==> src/rtl/mult_pkg.sv <==
// -----------------------------------------------------------------------------
// mult_pkg
// Definitions shared by the shift-add multiplier and the blocks around it.
//   - state_t           : one-hot accumulator states (S_collect / S_hold)
//   - DP_WIDTH_DEFAULT  : default multiplier operand width
//   - acc_width_min()   : smallest accumulator width that cannot wrap when
//                         summing 'len' products of 'dp_w'-bit operands
// -----------------------------------------------------------------------------
package mult_pkg;

  typedef enum logic [1:0] {
    S_collect = 2'b01,
    S_hold    = 2'b10
  } state_t;

  localparam int DP_WIDTH_DEFAULT = 5;

  function automatic int acc_width_min(input int dp_w, input int len);
    return 2 * dp_w + $clog2(len);
  endfunction

endpackage

==> src/rtl/ready_rise_detect.sv <==
// -----------------------------------------------------------------------------
// ready_rise_detect
// Registered rising-edge detector on the multiplier Ready line. The history
// register resets to 1 so that a Ready line that is already high out of reset
// (an idle multiplier) does not look like a completed multiplication.
// Ports:
//   clock     in   rising-edge clock
//   reset     in   synchronous active-high reset
//   mul_ready in   multiplier Ready
//   evt       out  one-cycle pulse in the cycle Ready goes 0 -> 1
// -----------------------------------------------------------------------------
module ready_rise_detect (
  input  logic clock,
  input  logic reset,
  input  logic mul_ready,
  output logic evt
);

  logic r_rdy_d;

  always_ff @(posedge clock) begin
    if (reset) begin
      r_rdy_d <= 1'b1;
    end else begin
      r_rdy_d <= mul_ready;
    end
  end

  assign evt = mul_ready & ~r_rdy_d;

endmodule

==> src/rtl/product_accumulator.sv <==
// -----------------------------------------------------------------------------
// product_accumulator
// Captures the multiplier Product on every Ready rise and sums acc_len
// consecutive products into a dot-product result, which is then held until
// the next stage acknowledges it. Products completing while a result is held
// are discarded and raise the sticky 'dropped' flag.
//
// Output handshake: out_valid is high while a result is held in acc_out. The
// result is consumed at a rising edge where out_ack is high; from that edge
// out_valid and acc_out are 0. out_ack while out_valid is low is ignored.
//
// Ports:
//   clock, reset  in   clock and synchronous active-high reset
//   mul_ready     in   multiplier Ready (high while idle)
//   mul_product   in   multiplier Product, sampled in the event cycle
//   clear         in   abort the current accumulation (beats ack/event)
//   out_ack       in   downstream accepts the held result
//   acc_out       out  running sum; final sum while out_valid is high
//   out_valid     out  result held
//   acc_count     out  products accumulated so far
//   dropped       out  sticky: a product arrived during hold
//   dbg_state     out  current FSM state encoding
// -----------------------------------------------------------------------------
module product_accumulator
  import mult_pkg::*;
#(
  parameter int dp_width  = DP_WIDTH_DEFAULT,
  parameter int acc_len   = 4,
  parameter int cnt_width = 3,
  parameter int acc_width = 13
) (
  input  logic                  clock,
  input  logic                  reset,
  input  logic                  mul_ready,
  input  logic [2*dp_width-1:0] mul_product,
  input  logic                  clear,
  input  logic                  out_ack,
  output logic [acc_width-1:0]  acc_out,
  output logic                  out_valid,
  output logic [cnt_width-1:0]  acc_count,
  output logic                  dropped,
  output logic [1:0]            dbg_state
);

  // Reject parameter sets that could wrap the sum or the counter compare.
  if (acc_width < acc_width_min(dp_width, acc_len)) begin : g_bad_acc_width
    $error("product_accumulator: acc_width too small for dp_width/acc_len");
  end
  if (acc_len < 1 || acc_len > (1 << cnt_width)) begin : g_bad_acc_len
    $error("product_accumulator: acc_len outside 1..2**cnt_width");
  end

  localparam logic [cnt_width-1:0] LAST_CNT = cnt_width'(acc_len - 1);

  logic                 w_evt;
  state_t               r_state;
  state_t               w_state_next;
  logic [acc_width-1:0] r_acc;
  logic [acc_width-1:0] w_acc_next;
  logic [cnt_width-1:0] r_cnt;
  logic [cnt_width-1:0] w_cnt_next;
  logic                 r_dropped;
  logic                 w_dropped_next;

  ready_rise_detect u_ready_rise_detect (
    .clock     (clock),
    .reset     (reset),
    .mul_ready (mul_ready),
    .evt       (w_evt)
  );

  always_ff @(posedge clock) begin
    if (reset) begin
      r_state <= S_collect;
    end else begin
      r_state <= w_state_next;
    end
  end

  always_ff @(posedge clock) begin
    if (reset) begin
      r_acc     <= '0;
      r_cnt     <= '0;
      r_dropped <= 1'b0;
    end else begin
      r_acc     <= w_acc_next;
      r_cnt     <= w_cnt_next;
      r_dropped <= w_dropped_next;
    end
  end

  always_comb begin
    w_state_next   = r_state;
    w_acc_next     = r_acc;
    w_cnt_next     = r_cnt;
    w_dropped_next = r_dropped;

    if (clear) begin
      // A product completing in the clear cycle is discarded silently.
      w_state_next   = S_collect;
      w_acc_next     = '0;
      w_cnt_next     = '0;
      w_dropped_next = 1'b0;
    end else begin
      unique case (r_state)
        S_collect: begin
          if (w_evt) begin
            w_acc_next = r_acc + acc_width'(mul_product);
            w_cnt_next = r_cnt + cnt_width'(1);
            if (r_cnt == LAST_CNT) begin
              w_state_next = S_hold;
            end
          end
        end
        S_hold: begin
          // Result is frozen; any product now has nowhere to go.
          if (w_evt) begin
            w_dropped_next = 1'b1;
          end
          if (out_ack) begin
            w_state_next = S_collect;
            w_acc_next   = '0;
            w_cnt_next   = '0;
          end
        end
        default: begin
          w_state_next = S_collect;
          w_acc_next   = '0;
          w_cnt_next   = '0;
        end
      endcase
    end
  end

  assign acc_out   = r_acc;
  assign acc_count = r_cnt;
  assign dropped   = r_dropped;
  assign out_valid = (r_state == S_hold);
  assign dbg_state = r_state;

endmodule

==> config.mk <==
export PLATFORM = asap7
export DESIGN_NAME = product_accumulator
export DESIGN_NICKNAME = d
export VERILOG_FILES = /design/src/rtl/mult_pkg.sv /design/src/rtl/ready_rise_detect.sv /design/src/rtl/product_accumulator.sv
export SDC_FILE = /design/constraint.sdc
export NUM_CORES = 1
export LEC_CHECK = 0
export BUFFER_PORTS_ARGS = -buffer_cell BUFx2_ASAP7_75t_R
export CAP_MARGIN = 20
export CORE_ASPECT_RATIO = 1.5
export CORE_UTILIZATION = 25
export CORNER = BC
export DETAILED_ROUTE_END_ITERATION = 16
export PLACE_DENSITY = 0.44
export SLEW_MARGIN = 30
export SYNTH_ARGS = -nofsm -noshare
export SYNTH_HDL_FRONTEND = slang
export SYNTH_HIERARCHICAL = 1
export SYNTH_MINIMUM_KEEP_SIZE = 0
export SYNTH_SLANG_ARGS = --single-unit
==> constraint.sdc <==
# times in ps, capacitances in fF
create_clock -name clock -period 530 [get_ports clock]
set_clock_uncertainty 10 [all_clocks]
set_input_delay 26.5 -clock clock [delete_from_list [all_inputs] [get_ports clock]]
set_output_delay 26.5 -clock clock [all_outputs]
set_load 5 [all_outputs]
### Word-level counts from Yosys, hierarchy flattened

Index checks and enable logic that the tools add are counted.

| cells by class | value |
|---|---|
| add/sub/neg operators | 2 |
| eq/ne operators | 6 |
| mux-type cells | 10 |
| bitwise operators | 2 |
| reduce and logical (&&, ||, !) cells | 4 |

Operators with widths:

| cell | count |
|---|---|
| $mux 13 | 2 |
| $pmux 13 s2 | 1 |
| $add 13x10->13 | 1 |
| $mux 2 | 3 |
| $mux 3 | 2 |
| $pmux 3 s2 | 1 |
| $ne 2x2->1 const B | 2 |
| $pmux 2 s2 | 1 |
| $reduce_and 2->1 | 2 |
| $add 3x1->3 const B | 1 |
| $eq 3x2->1 const B | 1 |
| $reduce_and 3->1 | 1 |
| $eq 2x1->1 const B | 1 |
| $eq 2x2->1 const B | 1 |
| $ne 2x1->1 const B | 1 |
| $reduce_or 2->1 | 1 |
| $and 1x1->1 | 1 |
| $not 1->1 | 1 |

| word-level totals | value |
|---|---|
| flip-flop bits (word level) | 20 |
| bits of input ports | 15 |
| logic and storage cells | 29 |

### Longest topological paths before layout

Gate-level depths: netlist of run 1.

| depth | value |
|---|---|
| depth in word-level cells | 4 |
| mapped depth | 10 |
| depth with buffers taken out | 10 |

### Hierarchy

The synthesis of run 1 kept the hierarchy.

By module, submodules not included:

| module | times used | cells an instance | area each (um^2) | sequential area each (um^2) |
|---|---|---|---|---|
| product_accumulator | 1 | 179 | 21.637 | 5.540 |
| ready_rise_detect | 1 | 3 | 0.554 | 0.292 |

### Worst setup path after synthesis of run 1

OpenSTA, ideal clock, no wires.

| timing path | value |
|---|---|
| path kind | reg-to-reg |
| from | register r_acc[0], in the netlist acc_out[0] |
| to | register r_acc[10], in the netlist acc_out[10] |
| setup time | 15.1 ps |
| arrival time | 241.0 ps |
| required time | 504.9 ps |
| path slack | 263.9 ps |
| cell stages (with the launch flop) | 11 |
| buffers on the path | 0 |
| cells stage by stage | DFFHQNx1 > INVx1 > AND2x2 > FAx1 > INVx1 > MAJx2 > MAJx2 > AO32x1 > AO32x1 > XNOR2x2 > AND2x2 |

| between the ends | value |
|---|---|
| cells in the longest elaborated chain, start to end | 3 |

RTL lines:

| what | line | source |
|---|---|---|
| from (decl) | product_accumulator.sv:58 | `logic [acc_width-1:0] r_acc;` |
| from (signal assigned) | product_accumulator.sv:86 | `r_acc <= w_acc_next;` |
| $add 13x10->13 | product_accumulator.sv:108 | `w_acc_next = r_acc + acc_width'(mul_product);` |
| $mux 13 | product_accumulator.sv:107 | `if (w_evt) begin` |
| $pmux 13 s2 | product_accumulator.sv:105 | `unique case (r_state)` |

Every way passes these cells. The select of a mux whose other input is x is not followed.
A chain may end at the register's enable or synchronous reset.

### Final worst setup path of run 1

Ends and elaborated chain as after synthesis.

==> run summary, run 1 <==
For the number of remaining DRC errors, the log shows 0. The detailed-routed wire length on M4 is 24 µm. In this run the tightest slew margin relative to its limit is 83.7%.

The worst path uses 47.5% of the clock period. The total number of yosys warnings was 33; the die height was 13.5 µm. After filler insertion, the fill cell instance count of the layout stands at 469. First-pass GRT wire length: 827 µm.

STA classifies the critical path startpoint as a flip-flop. The worst register-to-register path begins at acc_out[0]$_SDFFE_PP0P_. In this run the post-CTS setup repair buffer count came out at 0. The die is 9.69 µm wide. Number of clock buffers inserted by TritonCTS: 3.

The number of buffers inserted by port buffering was 34; the register-to-register setup slack was 278 ps. The number of cells on the worst reg-to-reg path is 10. Before antenna repair, the detailed router went through 3 iterations. The tools report the final antenna diode count as 0. Leaving out fill and tap cells, the most frequent cells in the layout are BUFx2_ASAP7_75t_R, INVx1_ASAP7_75t_R, DFFHQNx1_ASAP7_75t_R. The routed design uses 255 µm of M3 wire. The slew at the pin closest to its max-slew limit is 52.2 ps, and the level count of the clock H-tree is 1. Once detail routing completed, the nets flagged for antenna violations numbered 0. The worst hold path begins at reset. The logs give 14.7 µm² for the area occupied by multi-input gates and 273 ps for the worst slack at placement.

The synthesized cell area was 22.2 µm². Once detailed placement completed, the half-perimeter wirelength came to 410 µm. The tightest min-delay check is of the in2reg type.

After synthesis, the share of flip-flops with an asynchronous set or reset is 0%. After routing, the total negative slack on setup checks comes to 0 ps. The later pin in the worst-skew pair is clocked with a latency of 41 ps. Number of DRC markers in iteration 0: 35. Hold violation count in the final report: 0. Max capacitance violation total: 0.

The routed design has 508 µm of wire. The tools report the via count of the first global-routing pass as 1702. Counting every net in the synthesized netlist gives 198. The critical path ends at acc_out[10]$_SDFFE_PP0P_. The worst-case IR drop observed on VDD is 1170 µV. TritonCTS built the clock tree.

Setup repair after global routing left no endpoint under its margin. The run gives 237 as the post-layout net count. The run gives 3970 MHz as the highest achievable clock rate. Gates resized during post-CTS repair numbered 0. Along the worst path, the maximum fanout reaches 3. The worst path needs 252 ps of the cycle, external delays included. Dividing the detail-routed wire length by the instance count gives 1.67 µm.

Most common cell after layout, fill and taps aside: BUFx2_ASAP7_75t_R. Post-placement cell count: 297. The root buffer cell chosen for the clock tree is BUFx4_ASAP7_75t_R. The maximum count of clock buffers along a single path came out at 2. The clock-pin slew on the worst setup and hold paths was 19 ps. Data on the critical path is required at its endpoint by 555 ps. Data on the critical path arrives at its endpoint at 277 ps. The maximum number of pins on one net before global-route repair was 13; the total grt overflow was 0. Each instance of the synthesized netlist takes up on average 0.122 µm².

The power per cell area was 4330 nW/µm²; the total via count in the routed design was 1696. 35 I/O pins were placed. In the post-route analysis, the smallest setup slack over all paths is 278 ps. The post-route netlist has 47.7% of its cells at a drive strength greater than 1.

The most used flip-flop cell after synthesis was DFFHQNx1_ASAP7_75t_R. The most critical setup path has its startpoint at acc_out[0]$_SDFFE_PP0P_. The startpoint-to-endpoint class of the critical path is reg2reg.

The number of pins with negative max-slew slack in the final report is 0. The tools report the global-route usage over all layers as 5.04%. The clock sink total is 20, and the final total power is 0.000119 W. The congestion estimate from routability-driven global placement came to 0.517. In the final layout, flip-flops and latches occupy 5.83 µm². The synthesized instance count was 182. For this run, the number of standard cells in the final layout without fillers is 304.

For this run, the register share of the synthesized area comes to 26.3%. The floorplan step defined a core boundary enclosing 86.3 µm². The worst register-to-register path ends at acc_out[10]$_SDFFE_PP0P_. The flow ran to the end, and the final reports show no timing, DRC or antenna violations.

The average vias per placed instance is 5.58, and the static power due to leakage is 18.4 nW. The wire length on M2 came out at 208 µm. For this configuration, the core starts out at a cell density of 25.7%. The area added between synthesis and finish is 23.6%, and the number of buffers inserted by hold repair at cts is 3. The number of different library cells used by synthesis comes to 39.

Type of element capturing the critical path: a flip-flop. The logs give 0 for the final number of setup-violating endpoints and 6.09 ps for the worst slack on hold paths. In this run the core area contains 42 standard-cell rows.

The synthesized design contains 20 register bits. Area of the die: 131 µm².
## layer usage
metal | part of all wire (%) | vias up | global-route usage (%)
M4 | 4.7 | 18 | 1.21
M2 | 41 | 917 | 10.5
M1 | - | 700 | -
M6 | 0 | 0 | 0
M7 | 0 | - | 0
M5 | 3.9 | 0 | 2.31
M3 | 50 | 61 | 10.5
## sequential cells by signal (all words and copies together), names as in the netlist
| signal | flops |
|---|---|
| acc_out | 13 |
| dbg_state | 2 |
| acc_count | 3 |
| u_ready_rise_detect/r_rdy_d | 1 |
| dropped | 1 |
## worst max-delay path, stage by stage, from the launching register on
cell and delay, ps:
DFFHQNx1_ASAP7_75t_R 42, INVx1_ASAP7_75t_R 11, AND2x2_ASAP7_75t_R 21, FAx1_ASAP7_75t_R 22
INVx1_ASAP7_75t_R 11, MAJx2_ASAP7_75t_R 21, MAJx2_ASAP7_75t_R 22, AO32x1_ASAP7_75t_R 27
AO32x1_ASAP7_75t_R 25, XNOR2x2_ASAP7_75t_R 21, AND2x2_ASAP7_75t_R 14
## kinds of logic after synthesis
logic type | Yosys count | share of synthesized area (%)
and+or+nand+nor | 62 | 27.2
AOI/OAI and AO/OA | 48 | 25.0
buffers and inverters | 32 | 7.49
DFF | 20 | 26.3
xor gates and xnor gates | 14 | 10.2
adders and majority gates | 6 | 3.88
## worst min path at each step
stage,to,slack [ps],cells past startpoint
3_5_place_dp,u_ready_rise_detect/r_rdy_d$_SDFF_PP1_,36,2
6_report,u_ready_rise_detect/r_rdy_d$_SDFF_PP1_,6,3
2_1_floorplan,u_ready_rise_detect/r_rdy_d$_SDFF_PP1_,23,1
3_3_place_gp,u_ready_rise_detect/r_rdy_d$_SDFF_PP1_,36,2
5_1_grt,u_ready_rise_detect/r_rdy_d$_SDFF_PP1_,5,3
4_1_cts,u_ready_rise_detect/r_rdy_d$_SDFF_PP1_,5,3
## stage by stage
step / utilization [%] / area, µm²
after floorplan: - / 22.2
after global placement: 31.1 / 26.8
after detailed placement: 31.1 / 26.8
after CTS: 31.8 / 27.4
after global routing: 31.8 / 27.4
final: 31.8 / 27.4
## cell usage after synthesis (all sizes together) (2+ instances only)
master / n / area, µm²
NAND3: 4 / 0.642
AND3: 8 / 0.700
OR2: 5 / 0.525
OA21: 6 / 0.612
MAJ: 5 / 0.656
XNOR2: 12 / 1.94
DFFHQN: 20 / 5.83
AO32: 4 / 0.467
XOR2: 2 / 0.321
OR5: 2 / 0.233
AND2: 16 / 1.46
AO21: 13 / 1.14
OAI21: 5 / 0.583
NAND2: 9 / 0.787
BUF: 3 / 0.292
AOI21: 4 / 0.467
INV: 29 / 1.37
NOR2: 6 / 0.525
OR3: 9 / 0.846
AO22: 3 / 0.408
OA211: 8 / 0.933
## power by group
group	switching, W	leakage, nW	internal, W
Combinational	0.0000131	14.9	0.0000117
Clock	0.0000213	0.277	0.0000147
Sequential	0.000000613	3.23	0.0000573
## final cells by class
class | count | area share, %
Clock buffer | 3 | 1.12
Clock inverter | 1 | 0.266
Inverter | 29 | 5.00
Multi-Input combinational cell | 130 | 53.6
Sequential cell | 20 | 21.3
Tap cell | 84 | 8.93
Timing Repair Buffer | 37 | 9.84
Power figures use the tool's default switching activity.
==> run 2, diff against run 1 <==
- PLACE_DENSITY: 0.44 -> 0.46
- clock period: 530 -> 205 ps (I/O delays scaled with it)
==> run 2 against run 1 <==
  * The flow now finishes with violations (negative setup slack)
  * Total power grew to 2.7 times the previous value
  * Register-to-register slack worse by 310 ps
  * Maximum frequency rose by 7.1%
  * Critical path type unchanged
  * Critical endpoint unchanged
  * Largest cell class unchanged
==> run summary, run 2 (synthesized netlist as in run 1, its figures left out) <==
The run finished, with violations left. The final reports fail on negative setup slack. In this run, CTS created clock tree buffers numbering 3. Entering global routing, the biggest net connects 13 pins. The clock-pin slew on the worst setup and hold paths is 20 ps, and the count of boundary I/O pins is 35. The via count of the first global-routing pass was 1847. In this run the static leakage power is 22.5 nW. From synthesis to final layout, the design area changed by 39.8%. The flip-flop count of the largest register after layout is 13, and the average vias per placed instance is 5.39. The largest fanout on the critical path was 3; the number of standard cells in the layout, taps in and fillers out was 345.

The relative slew slack is 85.5%, and the power per cell area is 10400 nW/µm². For this run, the total global-route usage over all layers was measured as 5.11%. Die height: 13.5 µm. The highest achievable clock rate is 4250 MHz, and the arrival time at the worst endpoint is 259 ps. The max capacitance violation total is 0.

The worst register-to-register path begins at acc_out[0]$_SDFFE_PP0P_. The core region is 86.3 µm². The worst hold path terminates at u_ready_rise_detect/r_rdy_d$_SDFF_PP1_.

The number of antenna diodes in the final layout is 0. The number of placed instances, taps included, is 329. The level count of the clock H-tree came out at 1.

Dividing the final minimum period by the clock period gives 115%. In this run the register-to-register setup slack is -30 ps. Overall power consumption after layout is estimated at 0.000322 W. The run gives -116 ps as the total negative slack.

The run gives 0 as the hold violation count in the final report. The clock sink total came out at 20. The final number of setup-violating endpoints came out at 5. Counting cells, the worst reg-to-reg path comes to 10. The required time reported for the critical path endpoint came out at 229 ps. Number of buffers inserted by port buffering: 34. The type of element capturing the critical path is a flip-flop. TritonCTS built the clock tree. The first TritonRoute pass finished after 4 iterations. At the pin with the least slew margin, the transition time is 46.3 ps.

In the layout the commonest cells are BUFx2_ASAP7_75t_R, BUFx3_ASAP7_75t_R, INVx1_ASAP7_75t_R. The number of pins with negative max-slew slack in the final report was 0. The chip width came out at 9.69 µm.

For this block, the routed nets add up to 531 µm of wire. The floorplan step defined a die boundary enclosing 131 µm². The maximum VDD drop was 2730 µV. Once detail routing completed, the nets flagged for antenna violations numbered 0.

The hold path depth works out to 4. The start point of the worst hold path is reset. In this run the critical register-to-register path is captured at acc_out[10]$_SDFFE_PP0P_.

The logs give 2 for the maximum count of clock buffers along a single path and 42 for the placement row count. Dividing the detail-routed wire length by the instance count gives 1.54 µm. The first global-routing pass estimated 840 µm of wire.

The smallest setup slack after layout was -30.2 ps. The layout cell share with drive strength beyond 1 was 57.5%; the detailed placer's ending HPWL was 441 µm. Clock tree synthesis selected as its root buffer the cell BUFx4_ASAP7_75t_R. Setup repair after global routing could not meet its margin everywhere. The startpoint-to-endpoint class of the critical path is reg2reg. The logs give 0.521 for the placer's final routability congestion estimate and 1.84 ps for the worst slack on hold paths. For the post-layout net count, the log shows 278.

OpenSTA, run right after detailed placement, puts the worst setup slack at -34.0 ps. The worst min-delay path category is in2reg. The final route contains 1859 vias.

After layout, the minimum clock period comes to 235 ps. Global routing finished with a remaining overflow of 0. For this block, the initial DRC count from the detailed router was 16. The initial utilization of the core area, before any placement, comes to 25.7%.

The most common cell after layout, fill and taps aside is BUFx2_ASAP7_75t_R. At the later pin of the worst-skew pair, clock insertion delay measures 40 ps. The number of remaining DRC errors was 0.

STA classifies the critical path startpoint as a flip-flop.
## run 2: how the worst max path moves through the flow
| stage | start | to | depth (start not counted) |
|---|---|---|---|
| 2_1_floorplan | acc_out[0]$_SDFFE_PP0P_ | acc_out[10]$_SDFFE_PP0P_ | 10 |
| 3_3_place_gp | acc_out[0]$_SDFFE_PP0P_ | acc_out[10]$_SDFFE_PP0P_ | 10 |
| 3_5_place_dp | acc_out[0]$_SDFFE_PP0P_ | acc_out[10]$_SDFFE_PP0P_ | 10 |
| 4_1_cts | acc_out[0]$_SDFFE_PP0P_ | acc_out[10]$_SDFFE_PP0P_ | 10 |
| 5_1_grt | acc_out[0]$_SDFFE_PP0P_ | acc_out[10]$_SDFFE_PP0P_ | 10 |
| 6_report | acc_out[0]$_SDFFE_PP0P_ | acc_out[10]$_SDFFE_PP0P_ | 10 |
## run 2: worst max-delay path, stage by stage, from the launching register on
cell and delay [ps]:
DFFHQNx1_ASAP7_75t_R 44, INVx2_ASAP7_75t_R 8, AND2x4_ASAP7_75t_R 15, FAx1_ASAP7_75t_R 18
INVx1_ASAP7_75t_R 9, MAJx2_ASAP7_75t_R 20, MAJx2_ASAP7_75t_R 22, AO32x1_ASAP7_75t_R 24
AO32x1_ASAP7_75t_R 22, XNOR2x2_ASAP7_75t_R 21, AND2x2_ASAP7_75t_R 14
## run 2: layer usage
metal	vias up	track usage (%)	wire, µm	part of all wire, %
M7	-	0	0	0
M3	67	11.3	273	51
M2	994	10.1	212	40
M4	15	1.49	28	5.3
M5	0	1.80	17	3.2
M6	0	0	0	0
M1	783	-	-	-
## run 2: area by class of cell
| class | instances | area (µm²) |
|---|---|---|
| flip-flops and latches | 20 | 5.85 |
| inverters | 29 | 1.40 |
| clock buffers | 3 | 0.306 |
| multi-input cells | 130 | 14.8 |
| repair buffers | 78 | 6.18 |
| fillers | 451 | 55.3 |
| clock inverters | 1 | 0.0729 |
| well taps | 84 | 2.45 |
## run 2: power by group
group / internal, W / switching (W)
Combinational: 0.0000409 / 0.0000372
Sequential: 0.000148 / 0.00000136
Clock: 0.0000380 / 0.0000560
## run 2: repair_timing
item | 4_1_cts | 5_1_grt
endpoints found under the hold margin | 8 | 0
pin swaps | 7 | 7
setup buffers | 0 | 2
gates cloned | 0 | 0
hold buffers | 10 | 0
endpoints found under the setup margin | 5 | 7
resized for setup | 0 | 0
## run 2: per-stage QoR
step / area, µm² / util, %
after CTS: 30.9 / 35.7
after global placement: 29.7 / 34.4
final: 31.0 / 35.9
after floorplan: 22.3 / -
after global routing: 31.0 / 35.9
after detailed placement: 29.7 / 34.4
==> run 3, diff against run 2 <==
--- a/constraint.sdc
+++ b/constraint.sdc
@@ -4,3 +4,3 @@
 set_input_delay 10.25 -clock clock [delete_from_list [all_inputs] [get_ports clock]]
 set_output_delay 10.25 -clock clock [all_outputs]
-set_load 5 [all_outputs]
+set_load 2 [all_outputs]
==> run 3 against run 2 <==
  * Critical path type unchanged
  * Routed wire length unchanged
  * Cell count unchanged
  * Largest cell class unchanged
  * Setup slack better by 0.24 ps
  * Worst hold slack better by 1.3 ps
  * Design area about the same
  * Sequential power about the same
  * Combinational power down 3.1%
  * The run still ends with negative setup slack unresolved
  * Count of clock-buffer cells in the layout unchanged
  * Critical endpoint unchanged
==> run summary, run 3 (synthesized netlist as in run 1, its figures left out) <==
The run finished, with violations left. The final reports fail on negative setup slack. The run gives 6 as the final number of setup-violating endpoints. In this run, the combinational gates consume 23.8% of the power.

Hold violation count in the final report: 0. The tools report the placement row count as 42. The run gives 31.0 µm² as the final cell area excluding filler cells.

The level count of the clock H-tree came out at 1. The run gives 260 ps as the arrival time at the worst endpoint. The net switching power is 0.0000917 W.

The via count of the first global-routing pass is 1844, and the clock-pin slew on the worst setup and hold paths is 20 ps. The initial utilization of the core area, before any placement, comes to 25.7%. The library cells used most frequently in the layout, excluding fill and tap cells, are BUFx2_ASAP7_75t_R, BUFx3_ASAP7_75t_R, INVx1_ASAP7_75t_R.

Internal power comes to 0.000226 W. 35 I/O pins were placed. After the last flow step, the layout net total stands at 278. First-pass GRT wire length: 860 µm.

The slew at the pin closest to its max-slew limit is 48.3 ps. The M3 wire length came out at 267 µm. The worst setup path is launched from a flip-flop. The post-route netlist has 57.5% of its cells at a drive strength greater than 1. Summed over all nets, wire length on M4 after detailed routing comes to 29 µm.

Largest fanout on the critical path: 3. In the final routing, the length of wire on M2 measures 221 µm. The floorplan step set the die width to 9.69 µm. Once placement finished, the instance area stood at 29.6 µm².

The number of fill cells is 457. For this block, the initial DRC count from the detailed router was 25. The run gives 84.9% as the relative slew slack. The endpoint of the worst hold-timing path is u_ready_rise_detect/r_rdy_d$_SDFF_PP1_. In this run the critical register-to-register path is captured at acc_out[10]$_SDFFE_PP0P_. Detailed placement ended at an HPWL of 432 µm. The total overflow left after global routing is 0.

The maximum VDD drop is 2740 µV. From synthesis to final layout, the design area changed by 39.7%. Timing would allow up to 4260 MHz.

The area of the die was 131 µm². Area of the core: 86.3 µm². For the final routed database, the setup TNS stands at -117 ps.

The logs give 20 for the clock sink total and 22.5 nW for the static power due to leakage. The number of antenna diodes in the final layout is 0. The critical path in this run is classified as reg2reg. The smallest setup slack after layout is -29.9 ps, and the number of pins with negative max-slew slack in the final report is 0.

The depth of the worst register-to-register path is 10. Clock tree synthesis selected as its root buffer the cell BUFx4_ASAP7_75t_R. The run gives 4 as the number of detailed-routing iterations run before antenna repair. Net switching is 28.8% of the power. Hold path depth: 4. The clock network burns 29.2% of the power. The library cell used most frequently in the layout, excluding fill and tap cells, is BUFx2_ASAP7_75t_R.

The total via count in the routed design is 1896, and the register-to-register setup slack is -30 ps. The die is 13.5 µm tall. The power per cell area came out at 10300 nW/µm². For the portion of total power attributed to sequential cells, the log shows 47.1%. Setup repair after global routing could not meet its margin everywhere.

At the end of routability-driven placement, the weighted congestion stood at 0.521. The required time reported for the critical path endpoint was 230 ps; the maximum number of pins on one net before global-route repair was 13. The run gives 531 µm as the wire length reported by the detailed router. The global-route usage over all layers was 5.10%; the number of clock buffers inserted by TritonCTS was 3.

The average vias per placed instance was 5.50. The detailed-route wire length per cell came out at 1.54 µm. The number of remaining DRC errors was 0; the share of the clock period used by the worst path was 115%. TritonCTS built the clock tree. The flip-flop count of the largest register after layout works out to 13. Counting along the longest clock path gives a buffer depth of 2. The max capacitance violation total is 0.

The number of buffers inserted by port buffering is 34. Worst flop-to-flop path startpoint: acc_out[0]$_SDFFE_PP0P_. The path class of the tightest hold or removal check is in2reg. In this run the most critical hold path is launched from reset. In this run the remaining antenna-violating nets after routing total 0. The tools report the type of element capturing the critical path as a flip-flop. The final critical path time including I/O delays and setup is 235 ps.

At the later pin of the worst-skew pair, clock insertion delay measures 41 ps.
==> run 3: per-layer routing <==
layer	vias up	global-route usage, %	part of all wire [%]
M1	782	-	-
M2	1037	11.0	42
M3	65	10.8	50
M4	12	1.55	5.5
M5	0	1.32	2.3
M6	0	0	0
M7	-	0	0
==> run 3: cell type report <==
class	instances	area (µm²)	share of cell area (%)
Inverter	29	1.40	4.51
Clock buffer	3	0.306	0.987
Clock inverter	1	0.0729	0.235
Timing Repair Buffer	78	6.17	19.9
Multi-Input combinational cell	130	14.8	47.6
Tap cell	84	2.45	7.90
Sequential cell	20	5.85	18.9
==> run 3: worst max-delay path, cell delays in order, from the launching register on <==
cell	delay [ps]
DFFHQNx1_ASAP7_75t_R	44
INVx2_ASAP7_75t_R	8
AND2x4_ASAP7_75t_R	15
FAx1_ASAP7_75t_R	18
INVx1_ASAP7_75t_R	10
MAJx2_ASAP7_75t_R	21
MAJx2_ASAP7_75t_R	21
AO32x1_ASAP7_75t_R	23
AO32x1_ASAP7_75t_R	23
XNOR2x2_ASAP7_75t_R	21
AND2x2_ASAP7_75t_R	14
==> run 3: stage by stage <==
| step | std cells | worst slack [ps] | hold slack, ps | total power, W | util [%] |
|---|---|---|---|---|---|
| global route | 345 | -37.5 | 2.96 | 0.000328 | 35.9 |
| floorplan | 182 | -38.0 | 6.52 | 0.000201 | - |
| finish | 345 | -29.9 | 3.13 | 0.000318 | 35.9 |
| CTS | 344 | -30.6 | 1.55 | 0.000321 | 35.8 |
| detailed placement | 328 | -35.2 | 19.8 | 0.000227 | 34.3 |
| global placement | 328 | -32.4 | 19.6 | 0.000227 | 34.3 |
==> run 3: what timing repair did <==
action	in CTS	in global routing
hold endpoints to repair	7	0
hold buffers	11	0
endpoints found under the setup margin	5	6
resized for setup	0	1
setup buffers	1	1
pin swaps	3	6
==> run 3: worst max path at each step <==
stage | startpoint | cells after the start | to
6_report | acc_out[0]$_SDFFE_PP0P_ | 10 | acc_out[10]$_SDFFE_PP0P_
5_1_grt | acc_out[0]$_SDFFE_PP0P_ | 10 | acc_out[10]$_SDFFE_PP0P_
4_1_cts | acc_out[0]$_SDFFE_PP0P_ | 10 | acc_out[10]$_SDFFE_PP0P_
3_5_place_dp | acc_out[0]$_SDFFE_PP0P_ | 10 | acc_out[10]$_SDFFE_PP0P_
3_3_place_gp | acc_out[0]$_SDFFE_PP0P_ | 10 | acc_out[10]$_SDFFE_PP0P_
2_1_floorplan | acc_out[0]$_SDFFE_PP0P_ | 10 | acc_out[10]$_SDFFE_PP0P_
==> run 3: power by group through the flow <==
stage | Sequential [W] | Combinational (W) | Clock, W
finish | 0.000150 | 0.0000756 | 0.0000927
global route | 0.000150 | 0.0000790 | 0.0000990
CTS | 0.000150 | 0.0000758 | 0.0000957
detailed placement | 0.000156 | 0.0000709 | 0
global placement | 0.000156 | 0.0000711 | 0
floorplan | 0.000156 | 0.0000459 | 0
